[src/rtl/anton_neopixel_stream_serializer_if.sv]
// rtl/anton_neopixel_stream_serializer_if.sv - frame-buffer RAM read port bundle
// Serializer drives the read address; the RAM returns data one cycle later.
interface anton_neopixel_stream_serializer_if #(
  parameter int BUFFER_END = 15
);
  localparam int BUFFER_BITS = $clog2(BUFFER_END + 1);

  logic [BUFFER_BITS-1:0] pixelIndexComb;
  logic [7:0]             pixelVal;

  modport master (output pixelIndexComb, input  pixelVal);
  modport slave  (input  pixelIndexComb, output pixelVal);
endinterface

[src/rtl/anton_neopixel_stream_serializer.sv]
// rtl/anton_neopixel_stream_serializer.sv - WS2812-style one-wire frame serializer
// Walks the frame buffer, emits each byte MSB-first, then a low latch period.
module anton_neopixel_stream_serializer #(
  parameter int BUFFER_END  = 15,
  parameter int BIT_TICKS   = 9,
  parameter int T0H         = 3,
  parameter int T1H         = 6,
  parameter int RESET_TICKS = 400
) (
  input  logic                                busClk,
  input  logic                                syncReset,
  anton_neopixel_stream_serializer_if.master  ram,
  input  logic [12:0]                         regMax,
  input  logic                                regCtrlInit,
  input  logic                                regCtrlLimit,
  input  logic                                regCtrlRun,
  input  logic                                regCtrl32bit,
  output logic                                neoData,
  output logic                                streamSyncOf,
  output logic                                state
);
  localparam int BUFFER_BITS = $clog2(BUFFER_END + 1);
  localparam int TW = $clog2(BIT_TICKS + 1);
  localparam int LW = $clog2(RESET_TICKS + 1);

  localparam logic [TW-1:0] TICK_LAST  = TW'(BIT_TICKS - 1);
  localparam logic [TW-1:0] T0_TICKS   = TW'(T0H);
  localparam logic [TW-1:0] T1_TICKS   = TW'(T1H);
  localparam logic [LW-1:0] LATCH_LAST = LW'(RESET_TICKS - 1);
  localparam logic [LW-1:0] LATCH_PRE  = LW'(RESET_TICKS - 2);
  localparam logic [12:0]   CAP8_LAST  = 13'(BUFFER_END);
  localparam logic [12:0]   CAP32_LAST = 13'(BUFFER_END >> 2);

  typedef enum logic [1:0] {S_IDLE, S_DATA, S_LATCH} state_t;

  state_t                 r_state;
  logic [TW-1:0]          r_tick;
  logic [2:0]             r_bit;
  logic [7:0]             r_shift;
  logic [LW-1:0]          r_lcnt;
  logic [BUFFER_BITS-1:0] r_elem;
  logic [BUFFER_BITS-1:0] r_end;
  logic                   r_mode;
  logic                   r_last;
  logic                   r_hold;

  logic [12:0]            w_cap_last;
  logic [BUFFER_BITS-1:0] w_end_idx;
  logic                   w_bit_val;
  logic [TW-1:0]          w_tick_next;
  logic [TW-1:0]          w_high;

  assign w_cap_last  = regCtrl32bit ? CAP32_LAST : CAP8_LAST;
  assign w_end_idx   = (regCtrlLimit && (regMax < w_cap_last)) ? BUFFER_BITS'(regMax)
                                                               : BUFFER_BITS'(w_cap_last);
  assign w_bit_val   = r_shift[r_bit];
  assign w_tick_next = r_tick + 1'b1;
  assign w_high      = w_bit_val ? T1_TICKS : T0_TICKS;

  assign ram.pixelIndexComb = r_mode ? BUFFER_BITS'({r_elem, 2'b00}) : r_elem;

  // r_hold keeps IDLE from sampling pixelVal before the RAM has seen address 0
  // after an abort; the normal LATCH path clears the address early enough.
  always_ff @(posedge busClk) begin
    if (syncReset || regCtrlInit) begin
      r_state      <= S_IDLE;
      r_tick       <= '0;
      r_bit        <= '0;
      r_shift      <= '0;
      r_lcnt       <= '0;
      r_elem       <= '0;
      r_end        <= '0;
      r_mode       <= 1'b0;
      r_last       <= 1'b0;
      r_hold       <= 1'b1;
      neoData      <= 1'b0;
      streamSyncOf <= 1'b0;
      state        <= 1'b0;
    end else begin
      case (r_state)
        S_IDLE: begin
          r_elem <= '0;
          r_last <= 1'b0;
          r_hold <= 1'b0;
          if (regCtrlRun && !r_hold) begin
            r_mode  <= regCtrl32bit;
            r_end   <= w_end_idx;
            r_shift <= ram.pixelVal;
            r_tick  <= '0;
            r_bit   <= 3'd7;
            neoData <= 1'b1;
            state   <= 1'b1;
            r_state <= S_DATA;
          end
        end
        S_DATA: begin
          // Advance early so the next byte is read well before the last tick.
          if ((r_bit == 3'd0) && (r_tick == '0)) begin
            if (r_elem == r_end) r_last <= 1'b1;
            else                 r_elem <= r_elem + 1'b1;
          end
          if (r_tick == TICK_LAST) begin
            r_tick <= '0;
            if (r_bit == 3'd0) begin
              if (r_last) begin
                r_state      <= S_LATCH;
                r_elem       <= '0;
                r_lcnt       <= '0;
                neoData      <= 1'b0;
                streamSyncOf <= (RESET_TICKS == 1);
              end else begin
                r_shift <= ram.pixelVal;
                r_bit   <= 3'd7;
                neoData <= 1'b1;
              end
            end else begin
              r_bit   <= r_bit - 3'd1;
              neoData <= 1'b1;
            end
          end else begin
            r_tick  <= w_tick_next;
            neoData <= (w_tick_next < w_high);
          end
        end
        S_LATCH: begin
          r_lcnt       <= r_lcnt + 1'b1;
          streamSyncOf <= (r_lcnt == LATCH_PRE);
          if (r_lcnt == LATCH_LAST) begin
            r_state      <= S_IDLE;
            r_lcnt       <= '0;
            streamSyncOf <= 1'b0;
            state        <= 1'b0;
          end
        end
        default: r_state <= S_IDLE;
      endcase
    end
  end
endmodule

[src/flat_wrapper.sv]
// flat-port wrapper written by rule: the top's interface ports become plain ports
module anton_neopixel_stream_serializer_flat 
#(
  parameter int BUFFER_END  = 15,
  parameter int BIT_TICKS   = 9,
  parameter int T0H         = 3,
  parameter int T1H         = 6,
  parameter int RESET_TICKS = 400
)
  (busClk, syncReset, regMax, regCtrlInit, regCtrlLimit, regCtrlRun, regCtrl32bit, neoData, streamSyncOf, state, ram_pixelIndexComb, ram_pixelVal);
  anton_neopixel_stream_serializer_if #(.BUFFER_END(BUFFER_END)) ram_i ();
  input  logic busClk;
  input  logic syncReset;
  input  logic [12:0] regMax;
  input  logic regCtrlInit;
  input  logic regCtrlLimit;
  input  logic regCtrlRun;
  input  logic regCtrl32bit;
  output logic neoData;
  output logic streamSyncOf;
  output logic state;
  output wire logic [$bits(ram_i.pixelIndexComb)-1:0] ram_pixelIndexComb;
  input wire logic [$bits(ram_i.pixelVal)-1:0] ram_pixelVal;
  assign ram_pixelIndexComb = ram_i.pixelIndexComb;
  assign ram_i.pixelVal = ram_pixelVal;
  anton_neopixel_stream_serializer #(.BUFFER_END(BUFFER_END), .BIT_TICKS(BIT_TICKS), .T0H(T0H), .T1H(T1H), .RESET_TICKS(RESET_TICKS)) u_core (.busClk(busClk), .syncReset(syncReset), .ram(ram_i), .regMax(regMax), .regCtrlInit(regCtrlInit), .regCtrlLimit(regCtrlLimit), .regCtrlRun(regCtrlRun), .regCtrl32bit(regCtrl32bit), .neoData(neoData), .streamSyncOf(streamSyncOf), .state(state));
endmodule
[config.mk]
export PLATFORM = asap7
export DESIGN_NAME = anton_neopixel_stream_serializer_flat
export DESIGN_NICKNAME = d
export VERILOG_FILES = /design/src/rtl/anton_neopixel_stream_serializer_if.sv /design/src/rtl/anton_neopixel_stream_serializer.sv /design/src/flat_wrapper.sv
export SDC_FILE = /design/constraint.sdc
export NUM_CORES = 1
export LEC_CHECK = 0
export BUFFER_PORTS_ARGS = -buffer_cell BUFx2_ASAP7_75t_R
export CAP_MARGIN = 20
export CORE_MARGIN = 2
export CORE_UTILIZATION = 52
export CORNER = BC
export CTS_CLUSTER_SIZE = 25
export DETAILED_ROUTE_END_ITERATION = 10
export GPL_TIMING_DRIVEN = 0
export PLACE_DENSITY = 0.86
export SLEW_MARGIN = 25
export SYNTH_ARGS = -nofsm -noshare
export SYNTH_HDL_FRONTEND = slang
export SYNTH_SLANG_ARGS = --single-unit
export TNS_END_PERCENT = 10
[constraint.sdc]
# times in ps, capacitances in fF
create_clock -name busClk -period 190 [get_ports busClk]
set_input_delay 28.5 -clock busClk [delete_from_list [all_inputs] [get_ports busClk]]
set_output_delay 28.5 -clock busClk [all_outputs]
set_load 1 [all_outputs]
# After elaboration in Yosys (flattened, before gate mapping)
# Cells that the tools add are included.
[op_classes]
n_reduce_logical = 19
bitwise = 0
n_div = 0
n_addsub = 4
n_mux = 51
n_lt_le_gt_ge = 3
shift = 0
eq_ne = 15
mul = 0
[op_table]
columns = ["operator", "count"]
rows = [
  ["two-way mux 4 bit", 10],
  ["two-way mux 9 bit", 4],
  ["two-way mux 8 bit", 4],
  ["equality test 9 bit, second input constant", 2],
  ["one-hot mux 9 bit (2 select lines)", 1],
  ["one-hot mux 4 bit (2 select lines)", 2],
  ["one-hot mux 8 bit (2 select lines)", 1],
  ["two-way mux 3 bit", 5],
  ["inequality test 2 x 1 -> 1 bit, second input constant", 7],
  ["less-than comparator 13 bit", 1],
  ["two-way mux 1 bit", 12],
  ["two-way mux 2 bit", 5],
  ["AND reduction 5 bit", 2],
  ["adder 9 x 1 -> 9 bit, second input constant", 1],
  ["adder 4 x 1 -> 4 bit, second input constant", 2],
  ["one-hot mux 1 bit (2 select lines)", 4],
  ["AND reduction 4 bit", 2],
  ["one-hot mux 2 bit (3 select lines)", 1],
  ["one-hot mux 3 bit (2 select lines)", 1],
  ["AND reduction 3 bit", 2],
  ["nonzero test 2 bit", 3],
  ["equality test 4 bit", 1],
  ["equality test 4 bit, second input constant", 1],
  ["logical NOT 4 bit", 1],
  ["14 further kinds", 17],
]
[word_totals]
romBits = 0
ram_bits = 0
mem_count = 0
register_bits = 40
inputBits = 27
word_cells = 105
latch_bits = 0

# Depth between registers and ports, before layout
# Gate-level depths: netlist of run 1.
[depth]
ltp_word = 7
mapped_depth = 8
depth_no_buf = 5

# Worst setup path before layout of run 1
# OpenSTA, ideal clock, no wires.
[synth_path]
path_type = "register to register"
start = "reg u_core.r_tick[0]"
end = "reg u_core.r_shift[3]"
arrival_ps = 181.2
synth_period_minus_slack_ps = 196.3
slack_ps = -6.3
t_required_ps = 174.8
path_stages_with_launch = 8
path_cell_list = "DFFHQNx1 INVx2 OR4x1 AO221x1 BUFx6f BUFx12f NAND2x1 OA211x2"
[synth_between]
elab_chain_cells = 3
[synth_rtl]
columns = ["element", "line_no", "text"]
rows = [
  ["start, declared", "anton_neopixel_stream_serializer.sv:37", "logic [TW-1:0] r_tick;"],
  ["start signal, assigned", "anton_neopixel_stream_serializer.sv:121", "r_tick <= w_tick_next;"],
  ["equality test 4 bit", "anton_neopixel_stream_serializer.sv:102", "if (r_tick == TICK_LAST) begin"],
  ["inequality test 2 x 1 -> 1 bit (no source line)", "--", ""],
  ["AND reduction 5 bit (no source line)", "--", ""],
  ["end signal, assigned", "anton_neopixel_stream_serializer.sv:88", "r_shift <= ram.pixelVal;"],
  ["end signal, assigned", "anton_neopixel_stream_serializer.sv:112", "r_shift <= ram.pixelVal;"],
  ["end, declared", "anton_neopixel_stream_serializer.sv:39", "logic [7:0] r_shift;"],
]
# No other way between the ends.
# A chain may end at the register's enable or synchronous reset.

# Worst setup path in the final report of run 1
[layout_path]
start = "reg u_core.r_elem[2]"
end = "reg u_core.r_elem[3]"
[layout_between]
elab_chain_cells = 7
[layout_rtl]
columns = ["element", "line_no", "text"]
rows = [
  ["start, declared", "anton_neopixel_stream_serializer.sv:41", "logic [BUFFER_BITS-1:0] r_elem;"],
  ["start signal, assigned", "anton_neopixel_stream_serializer.sv:100", "else r_elem <= r_elem + 1'b1;"],
  ["adder 4 x 1 -> 4 bit / equality test 4 bit (equally long branches)", "anton_neopixel_stream_serializer.sv:100, anton_neopixel_stream_serializer.sv:99", ""],
  ["two-way mux 4 bit (*)", "anton_neopixel_stream_serializer.sv:99", "if (r_elem == r_end) r_last <= 1'b1;"],
  ["two-way mux 4 bit (*)", "anton_neopixel_stream_serializer.sv:98", "if ((r_bit == 3'd0) && (r_tick == '0)) begin"],
  ["two-way mux 4 bit", "anton_neopixel_stream_serializer.sv:105", "if (r_last) begin"],
  ["two-way mux 4 bit", "anton_neopixel_stream_serializer.sv:104", "if (r_bit == 3'd0) begin"],
  ["two-way mux 4 bit (*)", "anton_neopixel_stream_serializer.sv:102", ""],
  ["one-hot mux 4 bit (2 select lines) (*)", "anton_neopixel_stream_serializer.sv:80", "case (r_state)"],
]
# Mark *: on every way between the ends. The rest lies on a longest branch, timed or not.

==> results of run 1 <==
[kinds of logic (layout without fill, tap and decap cells)]
family	count (synthesis)	after routing	synth area share (%)
flops	40	40	34.90
compound gates	75	75	25.00
buf+inv	40	92	8.290
xor+xnor	5	5	2.443
simple gates	105	105	29.36
[registers in the layout, summed over array words and instances (netlist names), 2 cells and up]
signal and count:
u_core.r_bit 3, u_core.r_elem 4, u_core.r_end 4, u_core.r_lcnt 9, u_core.r_shift 8, u_core.r_state 2, u_core.r_tick 4
[power groups by stage]
stage,Clock (mW),Combinational [mW],Sequential [mW]
after floorplan,0,0.0509,0.338
after CTS,0.180,0.0705,0.325
final,0.181,0.0705,0.325
after global placement,0,0.0690,0.338
after detailed placement,0,0.0699,0.338
after global routing,0.189,0.0737,0.325
[worst max-delay path, stage by stage (launching register included)]
cell,delay [ps]
DFFHQNx2,50
XNOR2x2,27
AND4x1,17
OR5x1,34
BUFx3,19
OR4x1,27
AND3x2,14
[per-layer routing]
layer | wire length, um | global-route usage, %
M7 | 0 | 0
M6 | 0 | 0
M5 | 42 | 2.715
M4 | 55 | 1.808
M3 | 326 | 10.95
M2 | 246 | 11.55
[synthesized netlist by cell type (2+ instances only)]
cell type and instances:
OR2x2 5, XNOR2x2 4, OA211x2 19, NAND2x1 28
OR4x1 10, AND4x1 9, DFFHQNx1 40, OR3x1 13
OA21x2 18, AND3x1 13, AO221x1 2, AO21x1 15
AO33x2 2, AOI21x1 6, AND2x2 13, INVx2 2
OR5x1 2, BUFx6f 2, OAI21x1 9, BUFx3 5
BUFx2 8, INVx1 20, NOR2x1 9
[path summary, 6_finish.rpt]
| kind | startpoint | end | slack (ps) | cells past startpoint |
|---|---|---|---|---|
| setup / recovery | u_core.r_elem[2] | u_core.r_elem[3] | -0.4 | 6 |
| setup reg to reg | u_core.r_elem[2] | u_core.r_elem[3] | -0.4 | 6 |
| hold / removal | ram_pixelVal[2] | u_core.r_shift[2] | 6 | 2 |
| hold reg to reg | u_core.r_hold | u_core.r_hold | 36 | 1 |
[area by class of cell]
cell class,instances,area (um^2)
Inverter,23,1.108
Buffer,17,1.706
Fill cell,331,22.73
Clock buffer,7,0.6707
Sequential cell,40,11.77
Multi-Input combinational cell,185,19.00
Tap cell,58,1.691
Timing Repair Buffer,45,3.485
[what timing repair did]
item / 4_1_cts / 5_1_grt
hold buffers: 0 / 0
setup endpoints to repair: 4 / 5
gates resized for setup: 3 / 6
setup buffers: 6 / 6
pin swaps: 0 / 1
[metrics by stage]
| stage | TNS, ps | cell area [um^2] | cells |
|---|---|---|---|
| 2_1_floorplan | -3.070 | 33.46 | 265 |
| 3_5_place_dp | -65.01 | 37.56 | 356 |
| 4_1_cts | -2.325 | 38.80 | 369 |
| 5_1_grt | -4.393 | 39.42 | 375 |
| 3_3_place_gp | -48.39 | 37.56 | 356 |
| 6_report | -0.4191 | 39.42 | 375 |
==> impl_metrics.tcl, run 1 <==
set metrics [dict create \
    setup_viol 1 \
    clkTransAtPathRegs_ps 28 \
    synth_area_leaders "DFFHQNx1, NAND2x1, OA211x2" \
    internal_power_mw 0.4357 \
    num_vias 2548 \
    drive_gt1_share_pct 46.06 \
    max-vdd-ir-drop_v 0.004193 \
    path_max_fanout 6 \
    synth_nets 292 \
    setup_slack_ps -0.4191 \
    hold_path_class "input port to flip-flop" \
    ys_types 34 \
    seq_area_frac_synth_pct 34.90 \
    drt_pre_antenna_iters 4 \
    final_common_cell "BUFx2" \
    synth_top_cell_by_area "DFFHQNx1" \
    yosysWarnings 1 \
    htreeDepth 2 \
    grt_first_pass_wirelength_um 1073 \
    grt_usage_pct 5.542 \
    clock_path_buffers 2 \
    status "finished with violations" \
    timing.slew.headroom_pct 87.20 \
    fin_util_pct 63.43 \
    rows 29 \
    route.detailed.drc 0 \
    wl_um 671 \
    maxCapViolCount 0 \
    post-route-period-util_pct 100.2 \
    cp-start-kind "flip-flop" \
    fmax_mhz 5252 \
    pin_count 34 \
    cts_tree "done" \
    grt_pass1_vias 2420 \
    diodes 0 \
    synth_top_cell_area_share_pct 34.90 \
    skew_ps 4.406 \
    ant_nets 0 \
    post_drt_wl_per_cell_um 1.789 \
    drv_slew 0 \
    clockRootBuffer "BUFx2" \
    syn_area_um2 33.42 \
    crit_arrival_ps 231 \
    seq_power_share_pct 56.4 \
    initial_utilization_pct 53.76 \
    cts_made_buffers 5 \
    core_area_um2 62.15 \
    rsz0062_at_grt "true" \
    dpl_worst_slack_ps -14.92 \
    io_buffers 33 \
    grt_remaining_overflow 0 \
    tightest_slew_ps 40.95 \
    synth_flop_cell "DFFHQNx1" \
    whs_ps 6.161 \
    vias_per_cell 6.795 \
    synth.ff_latch_count 40 \
    dpl.hpwl_um 505.9 \
    clk-insertion-delay-late_ps 40 \
    final-hold-violation-count 0 \
    worstSetupPathType "flip-flop to flip-flop" \
    dieArea_um2 144.4 \
    power_mw 0.5760 \
    die_y_um 12.02 \
    gp_congestion 0.5582 \
    powerDensity_nw_per_um2 14610 \
    leakage_nw 27.93 \
    synthArstFlopShare_pct 0 \
    swShare_pct 24.36 \
    comb_power_share_pct 12.2 \
    violations "setup timing" \
    fin_nets 344 \
    die_w_um 12.02 \
    grt_max_degree 12 \
    cp-end-kind "flip-flop" \
    worstPathRequired_ps 231 \
    period_needed_ps 190.4 \
    drtIter0Drc 110 \
    p_switching_mw 0.1403 \
    avgSynthCellArea_um2 0.1261 \
    pwr-share-clk_pct 31.3 \
    synthCells 265 \
    syn2layout_area_growth_pct 17.98 \
    final_cell_mix "BUFx2, DFFHQNx1, NAND2x1, INVx1, OA211x2" \
    cts.sink_count 40 \
]
No activity file was read; power rests on OpenSTA's default activity.
==> inputs of run 2 (changes only) <==
- CELL_PAD_IN_SITES_DETAIL_PLACEMENT: default -> 1
- CELL_PAD_IN_SITES_GLOBAL_PLACEMENT: default -> 1
- CORE_UTILIZATION: 52 -> 41
==> impl_metrics.tcl, run 2 (same netlist as run 1, synthesis figures left out) <==
set metrics [dict create \
    seqCellArea_um2 11.77 \
    design_area_um2 39.47 \
    htreeDepth 2 \
    tightest_slew_ps 43.84 \
    setup_viol 0 \
    grt_remaining_overflow 0 \
    drv_slew 0 \
    grt_max_degree 12 \
    skew_ps 3.833 \
    period_needed_ps 187.8 \
    setup_slack_ps 2.190 \
    clk-insertion-delay-late_ps 40 \
    tns_ps 0 \
    route.detailed.drc 0 \
    rsz0062_at_grt "true" \
    post_drt_wl_per_cell_um 1.932 \
    clockRootBuffer "BUFx2" \
    timing.slew.headroom_pct 86.30 \
    timing.reg2reg.setup_slack_ps 2 \
    maxCapViolCount 0 \
    cts.sink_count 40 \
    vias_per_cell 6.784 \
    n_fill_cell 551 \
    final_cell_mix "BUFx2, DFFHQNx1, NAND2x1, INVx1, OA211x2" \
    slowest_stage "DFFHQNx2" \
    gp_congestion 0.5425 \
    multi_input_area_um2 19.06 \
    cp-start-kind "flip-flop" \
    crit_arrival_ps 221 \
    worstPathRequired_ps 223 \
    die_y_um 13.03 \
    slowest_delay_ps 46 \
    cp_top_family "flip-flops" \
    grt_pass1_vias 2513 \
    drtIter0Drc 72 \
    core_area_um2 77.45 \
    cts_tree "done" \
    max-vdd-ir-drop_v 0.003953 \
    fin_nets 342 \
    initial_utilization_pct 43.15 \
    clock_path_buffers 2 \
    rows 32 \
    drt_pre_antenna_iters 2 \
    fmax_mhz 5325 \
    hold_path_class "input port to flip-flop" \
    final_common_cell "BUFx2" \
    cp_cell_sequence "INVx2, OR4x2, AO221x1, BUFx6f, BUFx12f, NAND2x2, OA211x2" \
    top_register "u_core.r_lcnt" \
    grt_usage_pct 5.291 \
    top_regs "u_core.r_lcnt x9, u_core.r_shift x8" \
    crit_buf_inv 3 \
    die_w_um 13.03 \
    largest_reg_flops 9 \
    power_mw 0.5642 \
    clkTransAtPathRegs_ps 28 \
    dieArea_um2 169.7 \
    powerDensity_nw_per_um2 14300 \
    pin_count 34 \
    fin_util_pct 50.96 \
    path_max_fanout 10 \
    grt_first_pass_wirelength_um 1154 \
    dpl_worst_slack_ps -16.58 \
    syn2layout_area_growth_pct 18.11 \
    final-hold-violation-count 0 \
    dpl.hpwl_um 548.1 \
    hold_buffers 0 \
    worstSetupPathType "flip-flop to flip-flop" \
    cp-end-kind "flip-flop" \
    placedInstanceArea_um2 37.73 \
    ant_nets 0 \
    leakage_nw 27.68 \
    status "completed" \
    num_vias 2578 \
    wl_um 734 \
    diodes 0 \
    post-route-period-util_pct 98.85 \
    io_buffers 33 \
    drive_gt1_share_pct 46.20 \
    cts_made_buffers 5 \
]
## run 2: final timing paths
| check | from | to | depth (start not counted) |
|---|---|---|---|
| max reg2reg | u_core.r_tick[0] | u_core.r_shift[3] | 7 |
| max | u_core.r_tick[0] | u_core.r_shift[3] | 7 |
| min reg2reg | u_core.r_hold | u_core.r_hold | 1 |
| min | ram_pixelVal[6] | u_core.r_shift[6] | 2 |
## run 2: worst register-to-register path: stages (launching register included)
cell	delay, ps
DFFHQNx2	46
INVx2	9
OR4x2	37
AO221x1	26
BUFx6f	18
BUFx12f	18
NAND2x2	8
OA211x2	20
## run 2: layer usage
| layer | share of wire, % | routed length (um) | track usage, % | vias to the layer above |
|---|---|---|---|---|
| M2 | 38 | 281 | 10.94 | 1395 |
| M3 | 50 | 364 | 10.71 | 110 |
| M5 | 5.3 | 39 | 2.292 | 0 |
| M4 | 6.5 | 48 | 1.809 | 36 |
| M1 | - | - | - | 1037 |
| M6 | 0 | 0 | 0 | 0 |
| M7 | 0 | 0 | 0 | - |
## run 2: final cells by class
class | count | area share, %
multi-input combinational | 185 | 48.28
sequential | 40 | 29.81
timing repair buffer | 43 | 8.460
tap | 64 | 4.728
buffer | 17 | 4.322
inverter | 23 | 2.808
clock buffer | 8 | 1.588
## run 2: where the power goes
| group | total [mW] | switching, mW | internal [mW] |
|---|---|---|---|
| Clock | 0.168 | 0.106 | 0.0616 |
| Sequential | 0.325 | 0.00334 | 0.322 |
| Combinational | 0.0716 | 0.0351 | 0.0365 |
## run 2: timing repair
action,CTS,global route
endpoints found under the setup margin,11,4
gates resized for setup,5,6
pin swaps,0,7
cloned,0,0
setup buffers,7,3
## run 2: per-stage QoR
stage	hold slack, ps	instances
after detailed placement	35.43	362
final	5.701	380
after global placement	34.55	362
after floorplan	33.84	265
after CTS	5.437	377
after global routing	3.625	380
